$ cat src/rtl/fir_serial_mac.sv
// Runtime-programmable FIR filter with a single time-shared multiply-accumulate unit.
// Samples and results use valid/ready handshakes; the result is rounded and saturated.
module fir_serial_mac #(
  parameter int unsigned NTAPS = 16,
  parameter int unsigned IW    = 12,
  parameter int unsigned TW    = 12,
  parameter int unsigned OW    = 16,
  parameter int unsigned SHIFT = 8
) (
  input  logic                       i_clk,
  input  logic                       i_reset_n,
  input  logic                       i_tap_wr,
  input  logic [$clog2(NTAPS)-1:0]   i_tap_addr,
  input  logic signed [TW-1:0]       i_tap_data,
  output logic                       o_tap_err,
  input  logic                       i_valid,
  output logic                       o_ready,
  input  logic signed [IW-1:0]       i_sample,
  output logic                       o_valid,
  input  logic                       i_ready,
  output logic signed [OW-1:0]       o_result
);

  localparam int unsigned AddrW = $clog2(NTAPS);
  localparam int unsigned PW    = IW + TW;
  localparam int unsigned AW    = PW + AddrW;
  localparam logic [AddrW-1:0] LastIdx = AddrW'(NTAPS - 1);
  localparam logic signed [AW:0] RoundC =
    (SHIFT == 0) ? '0 : ((AW + 1)'(1) << ((SHIFT == 0) ? 0 : SHIFT - 1));

  typedef enum logic [1:0] {StIdle, StMac, StOut} state_t;

  state_t                  r_state, w_state_next;
  logic signed [TW-1:0]    r_taps [NTAPS];
  logic signed [IW-1:0]    r_x    [NTAPS];
  logic [AddrW-1:0]        r_wptr, r_idx, w_wptr_inc, w_rd;
  logic signed [AW-1:0]    r_acc, w_acc_sum;
  logic signed [PW-1:0]    w_prod;
  logic signed [AW:0]      w_rnd, w_shr;
  logic [AW-OW+1:0]        w_hi;
  logic signed [OW-1:0]    r_result, w_sat;
  logic                    r_valid, r_tap_err;
  logic                    w_accept, w_last, w_tap_ok;

  assign o_ready   = (r_state == StIdle);
  assign o_valid   = r_valid;
  assign o_result  = r_result;
  assign o_tap_err = r_tap_err;

  assign w_tap_ok   = (32'(i_tap_addr) < NTAPS);
  assign w_wptr_inc = (r_wptr == LastIdx) ? '0 : r_wptr + 1'b1;
  // Circular read index: newest sample sits at r_wptr, tap k reads k steps back.
  assign w_rd = (r_wptr >= r_idx) ? r_wptr - r_idx
                                  : AddrW'(NTAPS - 32'(r_idx) + 32'(r_wptr));

  assign w_prod    = r_taps[r_idx] * r_x[w_rd];
  assign w_acc_sum = r_acc + AW'(w_prod);
  assign w_rnd     = (AW + 1)'(w_acc_sum) + RoundC;
  assign w_shr     = w_rnd >>> SHIFT;
  assign w_hi      = w_shr[AW:OW-1];

  always_comb begin
    w_sat = w_shr[OW-1:0];
    if (!((&w_hi) || !(|w_hi))) begin
      w_sat = w_shr[AW] ? {1'b1, {(OW - 1){1'b0}}} : {1'b0, {(OW - 1){1'b1}}};
    end
  end

  always_comb begin
    w_state_next = r_state;
    w_accept     = 1'b0;
    w_last       = 1'b0;
    case (r_state)
      StIdle: begin
        if (i_valid) begin
          w_accept     = 1'b1;
          w_state_next = StMac;
        end
      end
      StMac: begin
        if (r_idx == LastIdx) begin
          w_last       = 1'b1;
          w_state_next = StOut;
        end
      end
      StOut: begin
        if (i_ready) w_state_next = StIdle;
      end
      default: w_state_next = StIdle;
    endcase
  end

  always_ff @(posedge i_clk or negedge i_reset_n) begin
    if (!i_reset_n) r_state <= StIdle;
    else            r_state <= w_state_next;
  end

  always_ff @(posedge i_clk or negedge i_reset_n) begin
    if (!i_reset_n) begin
      for (int unsigned i = 0; i < NTAPS; i++) begin
        r_taps[i] <= '0;
        r_x[i]    <= '0;
      end
      r_wptr    <= '0;
      r_idx     <= '0;
      r_acc     <= '0;
      r_result  <= '0;
      r_valid   <= 1'b0;
      r_tap_err <= 1'b0;
    end else begin
      // Writes outside IDLE are dropped so an in-flight result keeps its taps.
      r_tap_err <= i_tap_wr && ((r_state != StIdle) || !w_tap_ok);
      if (i_tap_wr && (r_state == StIdle) && w_tap_ok) r_taps[i_tap_addr] <= i_tap_data;
      if (w_accept) begin
        r_wptr          <= w_wptr_inc;
        r_x[w_wptr_inc] <= i_sample;
        r_acc           <= '0;
        r_idx           <= '0;
      end
      if (r_state == StMac) begin
        r_acc <= w_acc_sum;
        r_idx <= r_idx + 1'b1;
      end
      if (w_last) begin
        r_result <= w_sat;
        r_valid  <= 1'b1;
      end
      if ((r_state == StOut) && i_ready) r_valid <= 1'b0;
    end
  end

endmodule

$ cat config.mk
export PLATFORM = ihp-sg13g2
export DESIGN_NAME = fir_serial_mac
export DESIGN_NICKNAME = d
export VERILOG_FILES = /design/src/rtl/fir_serial_mac.sv
export SDC_FILE = /design/constraint.sdc
export NUM_CORES = 1
export LEC_CHECK = 0
export ABC_AREA = 0
export BUFFER_PORTS_ARGS = -buffer_cell sg13g2_buf_2
export CORE_ASPECT_RATIO = 0.7
export CORE_MARGIN = 18
export CORE_UTILIZATION = 45
export CTS_CLUSTER_DIAMETER = 150
export DETAILED_ROUTE_END_ITERATION = 6
export SLEW_MARGIN = 40
export SYNTH_ARGS = -nofsm -noshare
export SYNTH_HDL_FRONTEND = slang
export SYNTH_SLANG_ARGS = --single-unit
$ cat constraint.sdc
create_clock -name i_clk -period 5.7 [get_ports i_clk]
set_input_delay 1.14 -clock i_clk [delete_from_list [all_inputs] [get_ports i_clk]]
set_output_delay 1.14 -clock i_clk [all_outputs]
set_load 0.01 [all_outputs]
Yosys cells after proc, flatten, opt, wreduce, memory -nomap -nowiden
Cells that the tools add are included.
Storage, ports and cells
  output and inout bits: 19
  flip-flop bits (word level): 440
  bits of input ports: 33
  logic and storage cells: 109
Cells by class
  add/sub/neg operators: 7
  bitwise operators: 4
  mux-type cells: 30
  equality and inequality tests: 7
  $lt $le $gt $ge: 7
  multipliers: 1
  reductions and logical operators: 14
Operator list (count)
  $bwmux W192: 2
  $bmux W12 S4: 2
  $demux W12 S4: 2
  $mux W12: 6
  $mux W28: 2
  $mux W16: 2
  $add A28 B9 Y29 const B: 1
  $add A28 B24 Y28: 1
  $mul A12 B12 Y24: 1
  $ge A5 B5 Y1 const B: 4
  $not A4 Y5: 4
  $mux W4: 4
  $lt A5 B1 Y1 const B: 2
  $add A4 B1 Y4 const B: 2
  $eq A4 B4 Y1 const B: 2
  $mux W1: 6
  $mux W2: 3
  $ne A2 B2 Y1 const B: 3
  $pmux W2 S3: 1
  $reduce_and A6 Y1: 1
  $reduce_bool A2 Y1: 3
  $reduce_or A6 Y1: 1
  $logic_and A1 B1 Y1: 5
  $add A4 B4 Y4: 1
  other kinds (9): 9

Longest topological paths before layout
Gate-level depths: netlist of the first run.
  word-level depth: 14
  gate-level depth with buffers: 46
  gate-level depth less buffers: 27

Least setup slack after synthesis of the first run
OpenSTA, ideal clock, no wires.
  kind: register -> register
  start point: reg r_idx[0]
  end point: reg r_result[10] (netlist: o_result[10])
  required time: 5572 ps
  clock period less this slack: 5055 ps
  setup time: 128 ps
  stages on the path, launching flop included: 42
  path buffers: 14
  arrival time: 4927 ps
  path slack: 645 ps
  cells stage by stage: dfrbpq_1 buf_8 nor2b_2 buf_8 a221oi_1 buf_4 xor2_1 buf_8 buf_16 mux2_1 buf_8 a22oi_1 xor2_1 xnor2_1 xor2_1 xor2_1 buf_1 xnor2_1 [6 not listed] buf_4 nand3_1 a21o_1 a21o_1 buf_1 or4_1 a21o_1 a221oi_1 and3_1 buf_8 and4_1 buf_2 nand3b_1 a221oi_1 or3_1 buf_8 buf_8 a22oi_1
Between the ends
  cells in the longest elaborated chain, start to end: 14
  elaborated cells between the ends (all ways): 25
  classes of those cells: add/sub: 5; mul: 1; order compare: 1; eq/ne: 1; mux: 11; bitwise: 2; reduce/logical: 4
Ends and longest elaborated chain
  start, declared: line 36  | logic [AddrW-1:0] r_wptr, r_idx, w_wptr_inc, w_rd;
  start signal, assigned: line 122  | r_idx <= r_idx + 1'b1;
  $sub A1 B4 Y4: line 54  | : AddrW'(NTAPS - 32'(r_idx) + 32'(r_wptr));
  $add A4 B4 Y4: line 54
  $mux W4: line 53  | assign w_rd = (r_wptr >= r_idx) ? r_wptr - r_idx
  $not A4 Y5 (implied by the code): line 56  | assign w_prod = r_taps[r_idx] * r_x[w_rd];
  $bmux W12 S4: line 56
  $mux W12 (implied by the code) (2 in series): line 56
  $mul A12 B12 Y24: line 56
  $add A28 B24 Y28: line 57  | assign w_acc_sum = r_acc + AW'(w_prod);
  $add A28 B9 Y29: line 58  | assign w_rnd = (AW + 1)'(w_acc_sum) + RoundC;
  $reduce_or A6 Y1: line 64  | if (!((&w_hi) || !(|w_hi))) begin
  $logic_not A1 Y1: line 64
  $logic_or A1 B1 Y1: line 64
  $mux W16: line 64
  end signal, assigned: line 125  | r_result <= w_sat;
  end, declared: line 41  | logic signed [OW-1:0] r_result, w_sat;
Parallel ways exist; a longest one is shown, timed or not. The select of a mux whose other input is x is not followed.
A chain may end at the register's enable or synchronous reset.

Worst setup path after layout of the first run
  start point: reg r_idx[1]
  end point: reg r_result[10] (netlist: o_result[10])
Same word-level chain as after synthesis.

==> metrics.cfg, run 1 <==
[sta]
timing.final.crit_share = 0.986
finalClockSkew_ns = 0.0191
maxSlewHeadroom = 0.529
drv_fanout = 0
post_layout_min_period_ns = 5.62
drv_slew = 0
fmax_ghz = 0.178
hold_viol_final = 0
tightest_slew_ns = 1.18
finalSetupViolations = 0
setup-tns-final_ns = 0
grt_setup_unrepaired = true

[setup_path]
timing.setup.critical_path_class = reg -> reg
worst_path_max_delay_cell = sg13g2_a221oi_1
worstSetupEndpointType = flip-flop
timing.reg2reg.setup_slack_ns = 0.08
critical-path-max-stage-delay_ns = 0.31
crit_required_ns = 5.87
start_kind = flip-flop
worst_ep_arrival_time_ns = 5.79
critical_path_peak_fanout = 8

[clock_network]
clkTransAtPathRegs_ns = 0.03
cts_root_buffer = sg13g2_buf_16
cts.sinks = 440
cts-buffers-inserted = 64
clock_tree_from_tritoncts = done
ctsHtreeMaxLevel = 3
largest_buffer_count_on_any_clock_path = 3
clk_latency_ns = 0.31

[logic_synthesis]
synth.cell_area_um2 = 64800
synth.yosys.seq_area_share = 0.333
syn_avg_cell_area_um2 = 15.5
mappedNetlistNets = 4220
synth_warnings = 1
postSynthRegisterBits = 440
synth.lib_cells_used.distinct = 41
synthCells = 4187

[finish]
final_util = 0.521
most_common_library_cell_in_the_layout_ignoring_fill_and_taps = sg13g2_buf_1
most-common-layout-cells = sg13g2_buf_1, sg13g2_dfrbpq_1, sg13g2_mux2_1, sg13g2_o21ai_1, sg13g2_nand2_1
area_growth_syn_to_layout_pct = 14.5
total_inserted_antenna_cells = 0
total_nets_final = 5069
drive_above_1_share = 0.116

[floorplan]
floorplan.io_pins = 52
die_w_um = 489
dieHeight_um = 353
tap-cell-count = 0
die_area_um2 = 173000
core.rowCount = 83
start_util = 0.456
core_outline_area_um2 = 142000

[global_routing]
globalRouteOverflowTotal = 0
grt_first_pass_wirelength_mm = 239
grt_start_max_net_pins = 9
grt_usage = 0.116
number_of_global_route_vias_before_repair = 33600
antenna_violations_before_repair = 0

[detailed_routing]
via_count = 33700
detail-route-antenna-nets = 0
detailedRoute.firstIterationViolations = 2081
detail_route.drc_violations = 0
wire_per_inst_um = 32.3
wl_mm = 163
first_pass_iters = 5
route.detailed.vias_per_inst = 6.70

[min_path]
worst_hold_path_type = reg -> reg

[placement]
dp_hpwl_mm = 131
place_congestion = 0.647
io_buffers = 51

[flow_run]
cap_violations = 0

[outcome]
run_status = completed

critical path, delay by kind of cell (launching register included):
kind	cells	cell delay (ns)
AOI/OAI and AO/OA	12	1.66
and+or+nand+nor	13	2.10
muxes	2	0.39
DFF	1	0.18
buffers and inverters	10	1.14
kinds of logic after synthesis:
| group | Yosys count | share of synthesized area |
|---|---|---|
| AO/OA/AOI/OAI | 1007 | 0.161 |
| multiplexers | 501 | 0.159 |
| AND/OR/NAND/NOR | 1255 | 0.175 |
| buffers and inverters | 673 | 0.103 |
| flip-flops | 440 | 0.333 |
| XOR/XNOR | 311 | 0.0697 |
state kept, by name, indices dropped and copies added (netlist names):
| signal | flops |
|---|---|
| o_result | 16 |
| o_valid | 1 |
| r_acc | 28 |
| r_wptr | 4 |
| r_taps | 192 |
| r_state | 2 |
| r_x | 192 |
| o_tap_err | 1 |
| r_idx | 4 |
metrics by stage:
step | cell area (µm²) | std cells | worst slack [ns] | hold slack (ns)
2_1_floorplan | 64800 | 4187 | 0.645 | 0.266
3_3_place_gp | 68700 | 4790 | -0.0643 | 0.275
3_5_place_dp | 68700 | 4790 | -0.141 | 0.283
4_1_cts | 71800 | 4864 | 0.00356 | 0.290
5_1_grt | 74100 | 5035 | -0.204 | 0.318
6_report | 74100 | 5035 | 0.0786 | 0.293
cell type report:
cell class                      instances  area (µm²)
Clock buffer                           65        2950
Fill cell                            8066       68000
Inverter                              123         671
Multi-Input combinational cell       3074       36900
Sequential cell                       440       21600
Timing Repair Buffer                 1333       12000
synthesized netlist by cell type:
library cell	number	area, µm²
sg13g2_nor2_2	6	65.3
sg13g2_inv_1	123	670
sg13g2_and3_2	6	76.2
sg13g2_nor2_1	263	1910
sg13g2_or4_1	9	131
sg13g2_a21oi_1	265	2400
sg13g2_and4_1	14	203
sg13g2_nor3_1	88	798
sg13g2_buf_1	310	2250
sg13g2_mux4_1	59	2250
sg13g2_and2_2	1	10.9
sg13g2_dfrbpq_1	440	21600
sg13g2_nand2b_1	78	708
sg13g2_xnor2_1	237	3440
sg13g2_nor2b_2	3	38.1
sg13g2_nor3_2	23	376
sg13g2_nand2_1	292	2120
sg13g2_buf_2	109	989
sg13g2_nor4_1	13	142
sg13g2_a22oi_1	148	1610
sg13g2_nand3_1	116	1050
sg13g2_and2_1	69	626
sg13g2_a21o_1	100	1270
sg13g2_nor4_2	6	131
sg13g2_mux2_1	441	8000
sg13g2_and3_1	33	419
sg13g2_a21oi_2	8	116
sg13g2_nand4_1	44	479
sg13g2_nor2b_1	61	553
sg13g2_buf_16	13	590
sg13g2_nand3b_1	18	229
sg13g2_buf_8	51	1200
sg13g2_mux2_2	1	20.0
sg13g2_or3_1	70	889
sg13g2_xor2_1	74	1070
sg13g2_a221oi_1	109	1580
sg13g2_or2_1	33	299
sg13g2_buf_4	67	973
sg13g2_nand2_2	9	98.0
sg13g2_a21o_2	1	14.5
sg13g2_o21ai_1	376	3410
metal layers:
layer,GRT usage,up-vias,wire (µm)
Metal1,-,16700,-
Metal2,0.228,15600,69800
Metal3,0.225,1207,82600
Metal4,0.00307,185,6500
Metal5,0.00773,-,3770
path summary, 6_finish.rpt:
| path | start | endpoint | depth (start not counted) |
|---|---|---|---|
| setup / recovery | r_idx[1] | o_result[10] | 37 |
| hold / removal | r_acc[15] | r_acc[15] | 2 |
| setup reg to reg | r_idx[1] | o_result[10] | 37 |
| hold reg to reg | r_acc[15] | r_acc[15] | 2 |
| max in group asynchronous | i_reset_n | r_x[29] | 6 |
| min in group asynchronous | i_reset_n | r_taps[174] | 1 |
timing repair:
| item | CTS | global route |
|---|---|---|
| setup buffers | 9 | 171 |
| setup endpoints to repair | 16 | 18 |
| pin swaps | 8 | 218 |
| hold buffers | 0 | 0 |
| gates resized for setup | 10 | 206 |
Power of run 1 is left out: the tool's default activity adds up to more than one toggle a clock period on the data nets, which glitch-free logic cannot reach.
==> run 2, diff against run 1 <==
Settings changed: PLACE_DENSITY_LB_ADDON from default to 0.1.
==> metrics.cfg, run 2 (synthesis results as in run 1) <==
[outcome]
run_status = finished, violations left
failed_checks = setup timing

[setup_path]
worst_ep_arrival_time_ns = 5.91
crit_required_ns = 5.88
critical_path_peak_fanout = 6
timing.reg2reg.setup_slack_ns = -0.03
crit_start = r_wptr[1]
timing.setup.critical_path_class = reg -> reg
worst_r2r_path_depth = 39
worst_path_max_delay_cell = sg13g2_o21ai_1
worstSetupEndpointType = flip-flop
critPathCapture = o_result[3]
r2r-start = r_wptr[1]
critical-path-max-stage-delay_ns = 0.29
cpMostUsedCell = sg13g2_o21ai_1
reg2reg_to = o_result[3]
start_kind = flip-flop

[finish]
area_growth_syn_to_layout_pct = 14.6
most-common-layout-cells = sg13g2_buf_1, sg13g2_dfrbpq_1, sg13g2_mux2_1, sg13g2_o21ai_1, sg13g2_nand2_1
design_area_um2 = 74200
drive_above_1_share = 0.122
total_nets_final = 5071
total_inserted_antenna_cells = 0
most_common_library_cell_in_the_layout_ignoring_fill_and_taps = sg13g2_buf_1
reg.largest.list = r_taps x192, r_x x192, r_acc x28
fillCellCount = 8148

[min_path]
worst_hold_path_type = reg -> reg
hold_path_depth = 2

[detailed_routing]
detail-route-antenna-nets = 0
via_count = 33600
route.detailed.vias_per_inst = 6.68
detailedRoute.firstIterationViolations = 1868
wl_mm = 174
wire_per_inst_um = 34.6
first_pass_iters = 5
detail_route.drc_violations = 0

[global_routing]
grt_start_max_net_pins = 9
globalRouteOverflowTotal = 0
grt_usage = 0.125
grt_first_pass_wirelength_mm = 251
antenna_violations_before_repair = 1
number_of_global_route_vias_before_repair = 33600

[sta]
fin_ws_ns = -0.0296
finalSetupViolations = 10
finalClockSkew_ns = 0.0185
drv_fanout = 0
tightest_slew_ns = 1.31
grt_setup_unrepaired = true
maxSlewHeadroom = 0.478
fmax_ghz = 0.175
hold_viol_final = 0
post_layout_min_period_ns = 5.73
timing.final.crit_share = 1.01
drv_slew = 0

[floorplan]
floorplan.io_pins = 52
die_area_um2 = 173000
core_outline_area_um2 = 142000
start_util = 0.456
dieHeight_um = 353
core.rowCount = 83
tap-cell-count = 0
die_w_um = 489

[placement]
place_area_um2 = 68500
place_congestion = 0.593
dp_hpwl_mm = 141
io_buffers = 51

[clock_network]
largest_buffer_count_on_any_clock_path = 3
cts.sinks = 440
cts_root_buffer = sg13g2_buf_16
clk_latency_ns = 0.32
clkTransAtPathRegs_ns = 0.03
cts-buffers-inserted = 64
ctsHtreeMaxLevel = 3
cts.hold.buffers_added = 0
clock_tree_from_tritoncts = done

[flow_run]
cap_violations = 0

run 2: changes by cell type in the layout (fill, tap and decap cells not counted), moves of 4 or more:
cell            before  now
sg13g2_buf_1       979  949
sg13g2_nor3_2       34   38
sg13g2_buf_8        67   83
sg13g2_a21oi_2      41   37
sg13g2_buf_16       77   70
sg13g2_nor3_1       77   73
sg13g2_a21oi_1     232  236
sg13g2_buf_2       223  249
sg13g2_nand2_1     281  287
sg13g2_nand2_2      20   14
run 2: area by class of cell:
cell class              count  area (µm²)  share of cell area
inverters                 123         677             0.00912
multi-input cells        3074       37000               0.498
flip-flops and latches    440       21600               0.291
repair buffers           1335       12000               0.162
clock buffers              65        2950              0.0397
run 2: stage by stage:
step | util | TNS, ns | hold slack [ns] | setup slack (ns) | instances
final | 0.522 | -0.129 | 0.290 | -0.0296 | 5037
after CTS | 0.505 | 0 | 0.291 | 0.000335 | 4839
after global routing | 0.522 | -4.17 | 0.314 | -0.285 | 5037
after detailed placement | 0.482 | -6.19 | 0.284 | -0.396 | 4753
after floorplan | - | 0 | 0.266 | 0.645 | 4187
after global placement | 0.482 | -6.04 | 0.281 | -0.386 | 4752
run 2: worst min-delay path by stage:
stage,start,to
finish,r_acc[4],r_acc[4]
global route,r_x[61],r_x[61]
CTS,r_acc[4],r_acc[4]
detailed placement,r_acc[4],r_acc[4]
global placement,r_acc[4],r_acc[4]
floorplan,r_acc[3],r_acc[3]
run 2: per-layer routing:
metal,routed length [µm],vias to the layer above,global-route usage
Metal1,-,16700,-
Metal4,5080,80,0.00208
Metal3,95000,932,0.255
Metal5,911,-,0.00215
Metal2,73500,15900,0.239
run 2: critical path: cells and delay by family (launching register included):
kind | cells | cell delay, ns
compound gates | 11 | 1.78
xor+xnor | 4 | 0.72
buf+inv | 12 | 1.35
flops | 1 | 0.19
mux | 1 | 0.16
simple gates | 11 | 1.38
run 2: repair_timing:
item	in CTS	in global routing
setup endpoints to repair	17	19
setup buffers	21	197
gates resized for setup	26	175
pin swaps	23	182
Power of run 2 is left out for the same reason.
==> run 3, diff against run 2 <==
Settings changed: GPL_ROUTABILITY_DRIVEN from default to 0, REMOVE_ABC_BUFFERS from default to 1.
==> metrics.cfg, run 3 (synthesis results as in run 1) <==
[outcome]
run_status = completed

[detailed_routing]
dr_wl_metal4_mm = 4.95
detailedRoute.firstIterationViolations = 2183
via_count = 32000
wire_per_inst_um = 34.6
route.detailed.vias_per_inst = 6.82
detail_route.drc_violations = 0
route.metal3.wl_mm = 82.8
first_pass_iters = 5
detail-route-antenna-nets = 0
highest-signal-layer = Metal5
wl_mm = 162
route.layer.metal2.wl_mm = 71.3

[min_path]
hold_path_depth = 2
worst_hold_path_type = reg -> reg

[setup_path]
critical-path-max-stage-delay_ns = 0.40
critical_path_peak_fanout = 8
worst_r2r_path_depth = 34
timing.setup.critical_path_class = reg -> reg
worst_path_max_delay_cell = sg13g2_nor3_1
worst_ep_arrival_time_ns = 5.82
start_kind = flip-flop
crit_required_ns = 5.88
worstSetupEndpointType = flip-flop
cpMostUsedCell = sg13g2_buf_2

[finish]
fillCellCount = 8291
design_area_um2 = 70700
drive_above_1_share = 0.106
area_growth_syn_to_layout_pct = 9.08
most_common_library_cell_in_the_layout_ignoring_fill_and_taps = sg13g2_buf_1
most-common-layout-cells = sg13g2_buf_1, sg13g2_dfrbpq_1, sg13g2_mux2_1, sg13g2_o21ai_1, sg13g2_nand2_1
total_inserted_antenna_cells = 0
multi_input_comb_area_um2 = 36900
total_nets_final = 4726
reg.largest.list = r_taps x192, r_x x192, r_acc x28
register_cell_area_after_layout_um2 = 21600

[clock_network]
cts.sinks = 440
clkTransAtPathRegs_ns = 0.03
largest_buffer_count_on_any_clock_path = 3
cts.hold.buffers_added = 0
clock_tree_from_tritoncts = done
clk_latency_ns = 0.32
ctsHtreeMaxLevel = 3
cts_root_buffer = sg13g2_buf_16
cts-buffers-inserted = 64

[sta]
timing.final.crit_share = 0.990
tightest_slew_ns = 0.852
drv_slew = 0
post_layout_min_period_ns = 5.64
maxSlewHeadroom = 0.660
finalClockSkew_ns = 0.0257
hold_viol_final = 0
grt_setup_unrepaired = true
drv_fanout = 0
fin_ws_ns = 0.0594
finalSetupViolations = 0
fmax_ghz = 0.177

[global_routing]
grt_usage = 0.117
grt_first_pass_wirelength_mm = 237
grt_start_max_net_pins = 9
antenna_violations_before_repair = 0
globalRouteOverflowTotal = 0
number_of_global_route_vias_before_repair = 32300

[floorplan]
core_outline_area_um2 = 142000
die_area_um2 = 173000
dieHeight_um = 353
start_util = 0.456
core.rowCount = 83
tap-cell-count = 0
floorplan.io_pins = 52
die_w_um = 489

[flow_run]
cap_violations = 0

[placement]
io_buffers = 51
place_ws_ns = -0.0363
dp_hpwl_mm = 131
place_area_um2 = 65500

==> run 3: layer usage <==
layer	GRT usage	vias up
Metal1	-	16000
Metal3	0.224	919
Metal5	0.00758	-
Metal2	0.235	14900
Metal4	0.00144	125
==> run 3: repair_timing <==
| action | CTS | global route |
|---|---|---|
| setup buffers | 5 | 180 |
| endpoints found under the setup margin | 10 | 19 |
| resized for setup | 0 | 176 |
| pin swaps | 3 | 148 |
==> run 3: layout make-up <==
class                      count  area share
timing repair buffer         990       0.121
multi-input combinational   3074       0.522
sequential                   440       0.305
inverter                     123     0.00950
clock buffer                  65      0.0417
==> run 3: path summary, 6_finish.rpt <==
check	startpoint	to	slack (ns)
worst min-delay path	r_acc[4]	r_acc[4]	0.29
max in group asynchronous	i_reset_n	r_x[60]	3.13
worst min register to register	r_acc[4]	r_acc[4]	0.29
worst max-delay path	r_idx[0]	o_result[10]	0.06
min in group asynchronous	i_reset_n	r_taps[104]	1.28
worst max register to register	r_idx[0]	o_result[10]	0.06
==> run 3: through the flow <==
step	TNS (ns)	utilization	hold WS [ns]	instances
3_3_place_gp	0	0.461	0.281	4442
6_report	0	0.497	0.290	4692
3_5_place_dp	-0.0904	0.461	0.282	4442
2_1_floorplan	-103.17	-	0.266	3637
4_1_cts	0	0.482	0.290	4512
5_1_grt	-2.30	0.497	0.305	4692
==> run 3: critical path, delay by kind of cell, from the launching register on <==
family	cells	cell delay, ns
AOI/OAI and AO/OA	11	1.62
xor gates and xnor gates	4	0.69
buffers and inverters	7	0.90
DFF	1	0.23
muxes	2	0.46
and+or+nand+nor	10	1.62
Power of run 3 is left out for the same reason.
